**src/rtl/dmem_port_arbiter.sv**
```systemverilog
// ---------------------------------------------------------------------------
// dmem_port_arbiter
//
// Shares the single-port data memory between the pipeline MEM stage (CPU)
// and the filter-sample DMA loader. One access per cycle; the CPU has
// default priority. The DMA is granted after MAX_WAIT consecutive denied
// cycles, and it keeps ownership for a burst of up to MAX_BURST beats.
// Read data comes back one cycle later and is steered to whichever side
// issued the read.
//
// Ports:
//   clk, rst_n                 clock, asynchronous active-low reset
//   cpu_re/we/addr/wdata       CPU load/store request (held until granted)
//   cpu_stall                  CPU request not granted this cycle
//   cpu_rvalid/rdata           CPU load data return
//   dma_req/we/addr/wdata/last DMA beat request (held until granted)
//   dma_gnt                    DMA beat consumed this cycle
//   dma_rvalid/rdata           DMA read data return
//   mem_re/we/addr/wdata       memory strobes (mux of the granted requester)
//   mem_rdata                  memory read data, valid 1 cycle after mem_re
// ---------------------------------------------------------------------------
module dmem_port_arbiter #(
    parameter int AW        = 8,
    parameter int DW        = 16,
    parameter int MAX_WAIT  = 4,
    parameter int MAX_BURST = 8
) (
    input  logic          clk,
    input  logic          rst_n,
    input  logic          cpu_re,
    input  logic          cpu_we,
    input  logic [AW-1:0] cpu_addr,
    input  logic [DW-1:0] cpu_wdata,
    output logic          cpu_stall,
    output logic          cpu_rvalid,
    output logic [DW-1:0] cpu_rdata,
    input  logic          dma_req,
    input  logic          dma_we,
    input  logic [AW-1:0] dma_addr,
    input  logic [DW-1:0] dma_wdata,
    input  logic          dma_last,
    output logic          dma_gnt,
    output logic          dma_rvalid,
    output logic [DW-1:0] dma_rdata,
    output logic          mem_re,
    output logic          mem_we,
    output logic [AW-1:0] mem_addr,
    output logic [DW-1:0] mem_wdata,
    input  logic [DW-1:0] mem_rdata
);

    localparam int WW = $clog2(MAX_WAIT + 1);
    localparam int BW = $clog2(MAX_BURST + 1);
    localparam logic [WW-1:0] WAIT_MAX  = WW'(MAX_WAIT);
    localparam logic [BW-1:0] BURST_MAX = BW'(MAX_BURST);

    typedef enum logic {CPU_PRI, DMA_BURST} state_t;
    typedef enum logic [1:0] {GNT_NONE, GNT_CPU, GNT_DMA} gnt_t;

    state_t        state;
    logic [WW-1:0] wait_cnt;
    logic [BW-1:0] burst_cnt;
    logic          rd_pend;     // a granted read is returning this cycle
    logic          rd_dma;      // owner tag of that read: 1 = DMA, 0 = CPU

    logic          cpu_acc;
    gnt_t          gnt;
    logic          rd_issue;
    logic [BW-1:0] burst_nxt;

    assign cpu_acc   = cpu_re | cpu_we;
    assign burst_nxt = burst_cnt + 1'b1;

    // Grant decision and memory mux, purely from registered state and the
    // requests presented this cycle.
    // NOTE: every signal driven here gets a default first so no path through
    // the case statement leaves one unassigned, which would infer a latch.
    always_comb begin
        gnt = GNT_NONE;
        unique case (state)
            CPU_PRI: begin
                // Once the DMA has been denied MAX_WAIT times in a row, the
                // CPU branch is closed and the DMA takes the port.
                if (cpu_acc && (wait_cnt < WAIT_MAX)) gnt = GNT_CPU;
                else if (dma_req)                     gnt = GNT_DMA;
            end
            DMA_BURST: begin
                if (dma_req)      gnt = GNT_DMA;
                else if (cpu_acc) gnt = GNT_CPU;
            end
            default: gnt = GNT_NONE;
        endcase

        mem_re    = 1'b0;
        mem_we    = 1'b0;
        mem_addr  = '0;
        mem_wdata = '0;
        if (gnt == GNT_CPU) begin
            mem_we    = cpu_we;
            mem_re    = cpu_re & ~cpu_we;   // a simultaneous re/we is a store
            mem_addr  = cpu_addr;
            mem_wdata = cpu_wdata;
        end else if (gnt == GNT_DMA) begin
            mem_we    = dma_we;
            mem_re    = ~dma_we;
            mem_addr  = dma_addr;
            mem_wdata = dma_wdata;
        end
    end

    assign cpu_stall = cpu_acc & (gnt != GNT_CPU);
    assign dma_gnt   = (gnt == GNT_DMA);
    assign rd_issue  = mem_re;

    // NOTE: sequential state uses non-blocking assignments only, so every
    // register samples the pre-edge values regardless of statement order.
    always_ff @(posedge clk or negedge rst_n) begin
        if (!rst_n) begin
            state     <= CPU_PRI;
            wait_cnt  <= '0;
            burst_cnt <= '0;
            rd_pend   <= 1'b0;
            rd_dma    <= 1'b0;
        end else begin
            rd_pend <= rd_issue;
            rd_dma  <= rd_issue & (gnt == GNT_DMA);

            unique case (state)
                CPU_PRI: begin
                    if (gnt == GNT_CPU) begin
                        // CPU branch is only open below WAIT_MAX, so this
                        // increment saturates at WAIT_MAX and never wraps.
                        if (dma_req) wait_cnt <= wait_cnt + 1'b1;
                    end else if (gnt == GNT_DMA) begin
                        wait_cnt <= '0;
                        if (!dma_last && (MAX_BURST > 1)) begin
                            state     <= DMA_BURST;
                            burst_cnt <= BW'(1);
                        end else begin
                            burst_cnt <= '0;
                        end
                    end
                end
                DMA_BURST: begin
                    if (gnt == GNT_DMA && !(dma_last || burst_nxt == BURST_MAX)) begin
                        burst_cnt <= burst_nxt;
                    end else begin
                        // Last beat, burst cap reached, or burst abandoned.
                        state     <= CPU_PRI;
                        burst_cnt <= '0;
                    end
                end
                default: state <= CPU_PRI;
            endcase
        end
    end

    // Read return: the owner sees mem_rdata, everyone else sees zero.
    assign cpu_rvalid = rd_pend & ~rd_dma;
    assign dma_rvalid = rd_pend &  rd_dma;
    assign cpu_rdata  = cpu_rvalid ? mem_rdata : '0;
    assign dma_rdata  = dma_rvalid ? mem_rdata : '0;

endmodule

```
**config.mk**
```make
export PLATFORM = ihp-sg13g2
export DESIGN_NAME = dmem_port_arbiter
export DESIGN_NICKNAME = d
export VERILOG_FILES = /design/src/rtl/dmem_port_arbiter.sv
export SDC_FILE = /design/constraint.sdc
export NUM_CORES = 1
export LEC_CHECK = 0
export BUFFER_PORTS_ARGS = -buffer_cell sg13g2_buf_4
export CAP_MARGIN = 25
export CORE_UTILIZATION = 35
export CTS_BUF_LIST = sg13g2_buf_16
export CTS_CLUSTER_DIAMETER = 50
export DETAILED_ROUTE_END_ITERATION = 6
export GPL_ROUTABILITY_DRIVEN = 1
export PLACE_DENSITY = 0.9
export SLEW_MARGIN = 20
export SYNTH_ARGS = -nofsm -noshare
export SYNTH_HDL_FRONTEND = slang
export SYNTH_SLANG_ARGS = --single-unit
```
**constraint.sdc**
```tcl
create_clock -name clk -period 1.2 [get_ports clk]
set_input_delay 0.12 -clock clk [delete_from_list [all_inputs] [get_ports clk]]
set_output_delay 0.12 -clock clk [all_outputs]
set_load 0.05 [all_outputs]
```
==> metrics.txt, run 1 <==
status complete, but fails checks; failing checks negative setup slack; setup_tns -0.0214 ns; PwrDens 599 mW/mm^2; # diodes 0; cell row count 18; switching share of power around two fifths; RSZ-0062 raised after global routing true; DRT iter0 DRCs 101; total track usage 9.95%; synthesized area around 0.0017 mm^2; worst setup margin -0.0188 ns; Final Non-Filler Cells 294; crit path time final between 1 and 1.5 ns; flops & latches, synth 10; leakage dissipation 0.105 uW; CP top delay family buffers and inverters; area of the multi-input gates 965 um^2; RR Startpoint state; Max-slew headroom 92.1%; # DRC 0; Metal3 Wirelength 4310 um; first-pass GRT wire length 11,300 um; core area ~0.0047 mm^2; Max Cap Viol 0; Primary FF master, synth dfrbpq_1; routed wl Metal4 approximately 230 um; skew final 0.000337 ns; post-synth cell types 23; Die H around 100 um; r2r endpoint burst_cnt[0]; critical path launch point type flip-flop; Top Usage Layer GRT Metal2; Placed Instances 286; R2R cell count 7; area delta synth->final 129%; fin util 82.8%; f_max 0.820 GHz; tap cells 0; cell internal pwr 1450 uW; cell mode on critical path buf_4; Critical Path RT 1.08 ns; HP Class input port to flip-flop; top cells by count, synth and2_1, inv_1, a22oi_1, dfrbpq_1, nand2_1; num ports 133; pin count of the biggest net entering global routing 9; Antenna Nets Post-Route 0; flop2flop setup slack between 0.15 and 0.2 ns; Final Power 2350 uW; share of cells above drive strength 1 50.0%; Fin. Hold Viols 0; period utilization 102%; GR Metal3 Demand/Resource 17.4%; Metal4 usage in global routing 0.134%; Num CTS Buffers 3; CP max stage cell dfrbpq_2; WL/cell 28.3 um; CTS HTree Levels 1; Final Wtd Congestion around 0.64; max-slew violation count 0; initial antenna violation count 0; vias in the first global route between 1,000 and 1,500; Reg power frac 25.0%; Largest stage delay, worst path 0.19 ns; FF+latch area 494 um^2; fill count 180; max-fanout violation count 0; Starting Density between 30 and 40%; top post-synthesis cells by area dfrbpq_1, and2_1, a22oi_1, inv_1, o21ai_1; Clk Latency, worst-skew pair about 0.12 ns; post-synthesis sequential area ratio 28.6%; Clk network pwr share slightly below 20%; Synthesized Nets between 200 and 250; Synth top area share 28.6%; die area roughly 0.011 mm^2; Hold Path Depth 2; most common cell in the netlist and2_1; Die W 105 um; YS warnings 1; Psw 895 uW; Metal2 Use GR a little under a quarter; CTS tree built; Clock Path Buffers 2; CP Cell Sequence or2_1 > o21ai_1 > inv_4 > buf_4 > a22oi_1 > inv_1 > buf_4; Clk pin slew, worst setup/hold paths 0.02 ns; Metal2 wire length 3790 um; Comb power frac 55.4%; I/O Buffers roughly 130; critical path fanouts, max 8; Synth Instances between 100 and 150; vias per cell a little over 5; Worst Path Arrival 1.10 ns; DP HPWL a little under 7000 um; Slew @ Worst Pin ~0.20 ns; worst vdd ir between 10 and 15 mV; Critical Path End Type primary output; hold_sp dma_we; area leader, netlist dfrbpq_1; synthesized area per cell 11.7 um^2; GR Overflow Total 0; Root Driver buf_16; Routed WL 8330 um; clk sink count 10; Final #Nets 367; Hold Buf Count CTS 0; crit path kind flip-flop to primary output; buffers and inverters on the worst path 4; end point of the worst hold path rd_dma; endpoints failing setup 2; via count approximately 1,500; drt pass-1 iters 4
==> power groups by stage <==
stage               sequential (uW)  combinational, uW  clock [uW]
floorplan                       576                705           0
global placement                585               1180           0
detailed placement              587               1200           0
CTS                             587               1220         466
global route                    594               1360         480
finish                          587               1300         459
==> per-stage QoR <==
| step | cell area [um^2] | setup slack, ns | hold WS (ns) |
|---|---|---|---|
| final | 3920 | -0.0188 | 0.147 |
| after global placement | 3640 | 0.121 | 0.267 |
| after CTS | 3810 | -0.0350 | 0.138 |
| after global routing | 3920 | -0.0603 | 0.144 |
| after floorplan | 1710 | 0.121 | 0.179 |
| after detailed placement | 3640 | 0.0899 | 0.266 |
==> sequential cells by signal (all words and copies together), names as in the netlist <==
| name | flops |
|---|---|
| burst_cnt | 4 |
| wait_cnt | 3 |
| rd_dma | 1 |
| rd_pend | 1 |
| state | 1 |
==> layout make-up <==
type                            count  area share, %
Clock buffer                        3           3.47
Multi-Input combinational cell    100           24.6
Inverter                           29           4.31
Timing Repair Buffer              152           55.0
Sequential cell                    10           12.6
==> layout by cell type, fill, tap and decap left out <==
cell,instances
buf_4,129
and2_1,33
a22oi_1,26
inv_1,25
buf_1,15
dfrbpq_1,8
nand2_1,7
buf_8,7
nor2_1,6
o21ai_1,6
nand2b_1,3
nor2b_1,3
inv_2,3
nand4_1,3
nor3_1,3
buf_16,3
or2_1,2
a21o_1,2
dfrbpq_2,2
inv_4,1
a21oi_2,1
nand3_1,1
a221oi_1,1
xor2_1,1
a21oi_1,1
xnor2_1,1
buf_2,1
==> kinds of logic (layout without fill, tap and decap cells) <==
group / count (synthesis) / in the layout / share of synthesized area [%]
and+or+nand+nor: 61 / 61 / 31.2
AOI/OAI and AO/OA: 37 / 37 / 23.3
xor gates and xnor gates: 2 / 2 / 1.69
DFF: 10 / 10 / 28.6
buffers and inverters: 37 / 184 / 15.1
==> repair_timing <==
| item | CTS | global route |
|---|---|---|
| setup buffers | 1 | 5 |
| resized for setup | 7 | 13 |
| endpoints found under the hold margin | 0 | 0 |
| pin swaps | 2 | 9 |
| setup endpoints to repair | 21 | 26 |
| gates cloned | 0 | 0 |
==> per-layer routing <==
metal | part of all wire (%) | vias up
Metal1 | - | 787
Metal5 | 0 | -
Metal4 | 2.8 | 0
Metal3 | 52 | 45
Metal2 | 45 | 683
==> worst max path at each step <==
stage	startpoint	to	slack (ns)	cells after the start
after global placement	cpu_re	mem_wdata[9]	0.12	8
after detailed placement	state	mem_wdata[6]	0.09	7
final	state	mem_wdata[14]	-0.02	7
after floorplan	state	rd_pend	0.12	5
after CTS	wait_cnt[2]	mem_re	-0.04	7
after global routing	wait_cnt[2]	mem_wdata[14]	-0.06	7
Power figures use the tool's default switching activity.
==> run 2: changes to the inputs <==
--- a/config.mk
+++ b/config.mk
@@ -5,9 +5,11 @@
 export SDC_FILE = /design/constraint.sdc
 export NUM_CORES = 1
 export LEC_CHECK = 0
-export BUFFER_PORTS_ARGS = -buffer_cell sg13g2_buf_4
+export BUFFER_PORTS_ARGS = -buffer_cell sg13g2_buf_1
 export CAP_MARGIN = 25
-export CORE_UTILIZATION = 35
+export CELL_PAD_IN_SITES_DETAIL_PLACEMENT = 1
+export CELL_PAD_IN_SITES_GLOBAL_PLACEMENT = 1
+export CORE_UTILIZATION = 22
 export CTS_BUF_LIST = sg13g2_buf_16
 export CTS_CLUSTER_DIAMETER = 50
 export DETAILED_ROUTE_END_ITERATION = 6
==> metrics.txt, run 2 (synthesis gave the netlist of run 1 again) <==
r2r endpoint burst_cnt[0]; end point of the worst hold path rd_dma; crit path kind flip-flop to primary output; Clock Path Buffers 2 (unchanged); CTS tree built; num ports 133 (unchanged); Root Driver buf_16; CP max stage cell dfrbpq_2; # diodes 0 (unchanged); commonest non-fill, non-tap cell in the layout buf_1; RR Startpoint wait_cnt[2]; Hold Buf Count CTS 0 (unchanged); cell row count 22 (+4); Antenna Nets Post-Route 0 (unchanged); Fin. Hold Viols 0 (unchanged); max-fanout violation count 0 (unchanged); critical path launch point type flip-flop; GR Metal3 Demand/Resource 11.3% (-6.1 points); HP Class input port to flip-flop; RSZ-0062 raised after global routing true; Num CTS Buffers 3 (unchanged); core area 0.00730 mm^2 (+54%); Clk pin slew, worst setup/hold paths 0.02 ns (about the same); endpoints failing setup 0 (-2); flop2flop setup slack 0.23 ns (+0.06 ns); Metal4 usage in global routing 0% (-0.13 points); DP HPWL 7360 um (+5.9%); Routed WL 8180 um (-1.8%); dpl ws 0.0413 ns (-0.0486 ns); Largest regs burst_cnt x4, wait_cnt x3; FF+latch area 494 um^2 (unchanged); R2R cell count 6 (-1); most frequent cells in the layout buf_1, and2_1, buf_8; Hold Path Depth 2 (unchanged); CTS HTree Levels 1 (unchanged); Slew @ Worst Pin 0.243 ns (+0.0462 ns); pin count of the biggest net entering global routing 9 (unchanged); Worst Path Arrival 1.06 ns (-0.04 ns); f_max 0.846 GHz (+3.1%); # DRC 0 (unchanged); crit path time final 1.18 ns (-0.0362 ns); max reg flops 4 (unchanged); Die W 123 um (+17%); max-slew violation count 0 (unchanged); WL/cell 27.7 um (-2.1%); I/O Buffers 132 (unchanged); Critical Path RT 1.08 ns (about the same); Starting Density 23.5% (-13 points); area of the multi-input gates 965 um^2 (unchanged); PwrDens 711 mW/mm^2 (+19%); Die H 123 um (+17%); share of cells above drive strength 1 14.2% (-36 points); Largest stage delay, worst path 0.18 ns (about the same); setup_tns 0 ns (+0.0214 ns); total track usage 7.22% (-2.7 points); critical path fanouts, max 6 (-2); worst setup margin 0.0174 ns (+0.0362 ns); first-pass GRT wire length 12,100 um (+6.7%); Max Cap Viol 0 (unchanged); CP Cell Sequence or2_1 > o21ai_1 > inv_4 > buf_4 > a22oi_1 > inv_2 > buf_8; skew final 0.000798 ns (+0.000460 ns); fill count 594 (+230%); tap cells 0 (unchanged); Final Power 2370 uW (+0.87%); GR Overflow Total 0 (unchanged); fin util 45.6% (-37 points); Clk Latency, worst-skew pair 0.12 ns (about the same); Metal2 Use GR 18.5% (-4.4 points); leakage dissipation 0.241 uW (+130%); Max-slew headroom 90.3% (-1.8 points); die area 0.0152 mm^2 (+38%); vias per cell 5.03 (-2.4%); worst vdd ir 4.92 mV (-53%); Top Usage Layer GRT Metal2; largest reg by FF count burst_cnt; status completed; area delta synth->final 94.2%; DRT iter0 DRCs 75 (-26%); vias in the first global route 1,546 (+5.5%); clk sink count 10 (unchanged); initial antenna violation count 0 (unchanged); drt pass-1 iters 4 (unchanged); Final Wtd Congestion 0.607 (-4.6%); hold_sp dma_we; via count 1,483 (-2.1%); Final #Nets 368 (+0.27%); period utilization 98.5% (-3.0 points); Critical Path End Type primary output
## run 2: cell count changes in the layout (fill, tap and decap cells not counted), sizes merged
cell  delta
buf      +1
## run 2: cell type report
cell class | count | area share, %
flip-flops and latches | 10 | 14.8
inverters | 29 | 5.07
repair buffers | 153 | 47.0
multi-input cells | 100 | 29.0
clock buffers | 3 | 4.09
## run 2: report_power, final
group | switching (uW) | internal, uW | total (uW)
clock | 107 | 363 | 471
sequential | 43.1 | 546 | 589
combinational | 770 | 537 | 1310
## run 2: how the worst max path moves through the flow
stage | start | end | slack, ns
floorplan | state | rd_pend | 0.12
global placement | cpu_we | mem_addr[7] | 0.11
detailed placement | cpu_we | mem_wdata[3] | 0.04
CTS | wait_cnt[2] | mem_wdata[3] | 0.02
global route | state | mem_wdata[13] | -0.06
finish | wait_cnt[2] | mem_wdata[13] | 0.02
## run 2: critical path: cells and delay by family, from the launching register on
family,cells,cell delay (ns)
buffers and inverters,4,0.35
AND/OR/NAND/NOR,1,0.12
AO/OA/AOI/OAI,2,0.30
flip-flops,1,0.18
## run 2: metrics by stage
step	area, um^2	hold slack (ns)	instances
after CTS	3320	0.152	295
after floorplan	1710	0.179	147
after detailed placement	3140	0.282	289
final	3330	0.161	295
after global routing	3330	0.176	295
after global placement	3140	0.274	289
## run 2: layer usage
| layer | routed length, um | vias up |
|---|---|---|
| Metal5 | 0 | - |
| Metal3 | 3680 | 14 |
| Metal2 | 4390 | 677 |
| Metal4 | 111 | 0 |
| Metal1 | - | 792 |
## run 2: what timing repair did
action                                  CTS  global route
resized for setup                         7             5
setup buffers                             4             0
pin swaps                                 3             8
endpoints found under the setup margin   24            26
==> run 3: changes to the inputs <==
--- a/config.mk
+++ b/config.mk
@@ -14,7 +14,7 @@
 export CTS_CLUSTER_DIAMETER = 50
 export DETAILED_ROUTE_END_ITERATION = 6
 export GPL_ROUTABILITY_DRIVEN = 1
-export PLACE_DENSITY = 0.9
+export PLACE_DENSITY_LB_ADDON = 0.2
 export SLEW_MARGIN = 20
 export SYNTH_ARGS = -nofsm -noshare
 export SYNTH_HDL_FRONTEND = slang
==> metrics.txt, run 3 (synthesis gave the netlist of run 1 again) <==
CTS HTree Levels 1 (unchanged); most frequent cells in the layout buf_1, and2_1, buf_8; Metal3 Wirelength 4160 um (+13%); worst vdd ir 5.25 mV (+6.9%); Hold Path Depth 2 (unchanged); Num CTS Buffers 3 (unchanged); Fin. Hold Viols 0 (unchanged); Metal2 wire length 3770 um (-14%); Slew @ Worst Pin 0.238 ns (-0.00586 ns); vias in the first global route 1,600 (+3.5%); leakage dissipation 0.243 uW (+0.58%); Critical Path RT 1.08 ns (about the same); status completed; critical path fanouts, max 8 (+2); DRT iter0 DRCs 50 (-33%); vias per cell 4.98 (-1.0%); critical path launch point type flip-flop; Largest regs burst_cnt x4, wait_cnt x3; Clk pin slew, worst setup/hold paths 0.02 ns (about the same); setup_tns 0 ns (unchanged); # diodes 0 (unchanged); core area 0.00730 mm^2 (unchanged); Final Wtd Congestion 0.617 (+1.5%); # DRC 0 (unchanged); tap cells 0 (unchanged); Die W 123 um (unchanged); Placed Instances 287 (-0.69%); period utilization 99.0% (+0.47 points); HP Class input port to flip-flop; die area 0.0152 mm^2 (unchanged); f_max 0.842 GHz (-0.48%); Max Cap Viol 0 (unchanged); CTS tree built; drt pass-1 iters 5 (+1); max reg flops 4 (unchanged); share of cells above drive strength 1 15.8% (+1.5 points); largest reg by FF count burst_cnt; Hold Buf Count CTS 0 (unchanged); num ports 133 (unchanged); WL/cell 27.4 um (-1.3%); I/O Buffers 132 (unchanged); cell row count 22 (unchanged); GR Overflow Total 0 (unchanged); Worst Path Arrival 1.07 ns (about the same); R2R cell count 7 (+1); total track usage 7.09% (-0.13 points); first-pass GRT wire length 12,000 um (-0.48%); max-fanout violation count 0 (unchanged); via count 1,453 (-2.0%); endpoints failing setup 0 (unchanged); Antenna Nets Post-Route 0 (unchanged); Final #Nets 365 (-0.82%); Die H 123 um (unchanged); commonest non-fill, non-tap cell in the layout buf_1; Max-slew headroom 90.5% (+0.23 points); RSZ-0062 raised after global routing true; routed wl Metal4 67 um (-40%); Root Driver buf_16; DP HPWL 7130 um (-3.2%); Critical Path End Type primary output; pin count of the biggest net entering global routing 9 (unchanged); area delta synth->final 96.3%; Clock Path Buffers 2 (unchanged); Routed WL 8000 um (-2.3%); skew final 0.000320 ns (-0.000478 ns); clk sink count 10 (unchanged); PwrDens 706 mW/mm^2 (-0.70%); Final Non-Filler Cells 292 (-1.0%); initial antenna violation count 0 (unchanged); max-slew violation count 0 (unchanged); crit path kind flip-flop to primary output; Starting Density 23.5% (unchanged); Clk Latency, worst-skew pair 0.12 ns (about the same); crit path time final 1.19 ns (+0.00565 ns)
==> run 3: final cells by class <==
cell class | count | area, um^2
sequential | 10 | 494
clock buffer | 3 | 136
timing repair buffer | 150 | 1600
inverter | 29 | 163
fill | 574 | 3940
multi-input combinational | 100 | 969
==> run 3: where the power goes <==
part,internal [uW],switching [uW],total (uW)
clock,363,98.0,461
sequential,546,43.9,590
combinational,565,760,1330
==> run 3: stage by stage <==
step / hold WS (ns) / area [um^2] / utilization, % / setup slack (ns) / total power, uW
2_1_floorplan: 0.179 / 1710 / - / 0.121 / 1280
3_3_place_gp: 0.274 / 3160 / 43.2 / 0.111 / 1870
3_5_place_dp: 0.278 / 3160 / 43.2 / 0.0532 / 1880
4_1_cts: 0.149 / 3310 / 45.4 / -0.00695 / 2360
5_1_grt: 0.171 / 3370 / 46.1 / -0.0305 / 2480
6_report: 0.151 / 3370 / 46.1 / 0.0118 / 2380
==> run 3: final timing paths <==
kind                                 end  slack [ns]         start
hold / removal                    rd_dma        0.15        dma_we
setup reg to reg            burst_cnt[0]        0.24         state
setup / recovery           mem_wdata[14]        0.01         state
max in group asynchronous          state        0.70         rst_n
hold reg to reg             burst_cnt[3]        0.28  burst_cnt[3]
min in group asynchronous    wait_cnt[0]        0.27         rst_n
==> run 3: critical path, cell delays in order, from the launching register on <==
cell and delay [ns]:
dfrbpq_2 0.19, or2_1 0.14, o21ai_1 0.10, buf_2 0.11, inv_4 0.05, buf_8 0.08, a22oi_1 0.10, inv_1 0.08
buf_8 0.10
==> run 3: repair_timing <==
| action | in CTS | in global routing |
|---|---|---|
| pin swaps | 3 | 11 |
| resized for setup | 5 | 9 |
| endpoints found under the setup margin | 23 | 33 |
| setup buffers | 1 | 1 |
| hold endpoints to repair | 0 | 0 |
| cloned | 0 | 0 |
==> run 3: per-layer routing <==
metal / part of all wire [%] / vias to the layer above / track usage (%)
Metal4: 0.84 / 0 / 0
Metal2: 47 / 658 / 15.7
Metal1: - / 785 / -
Metal5: 0 / - / 0
Metal3: 52 / 10 / 12.9
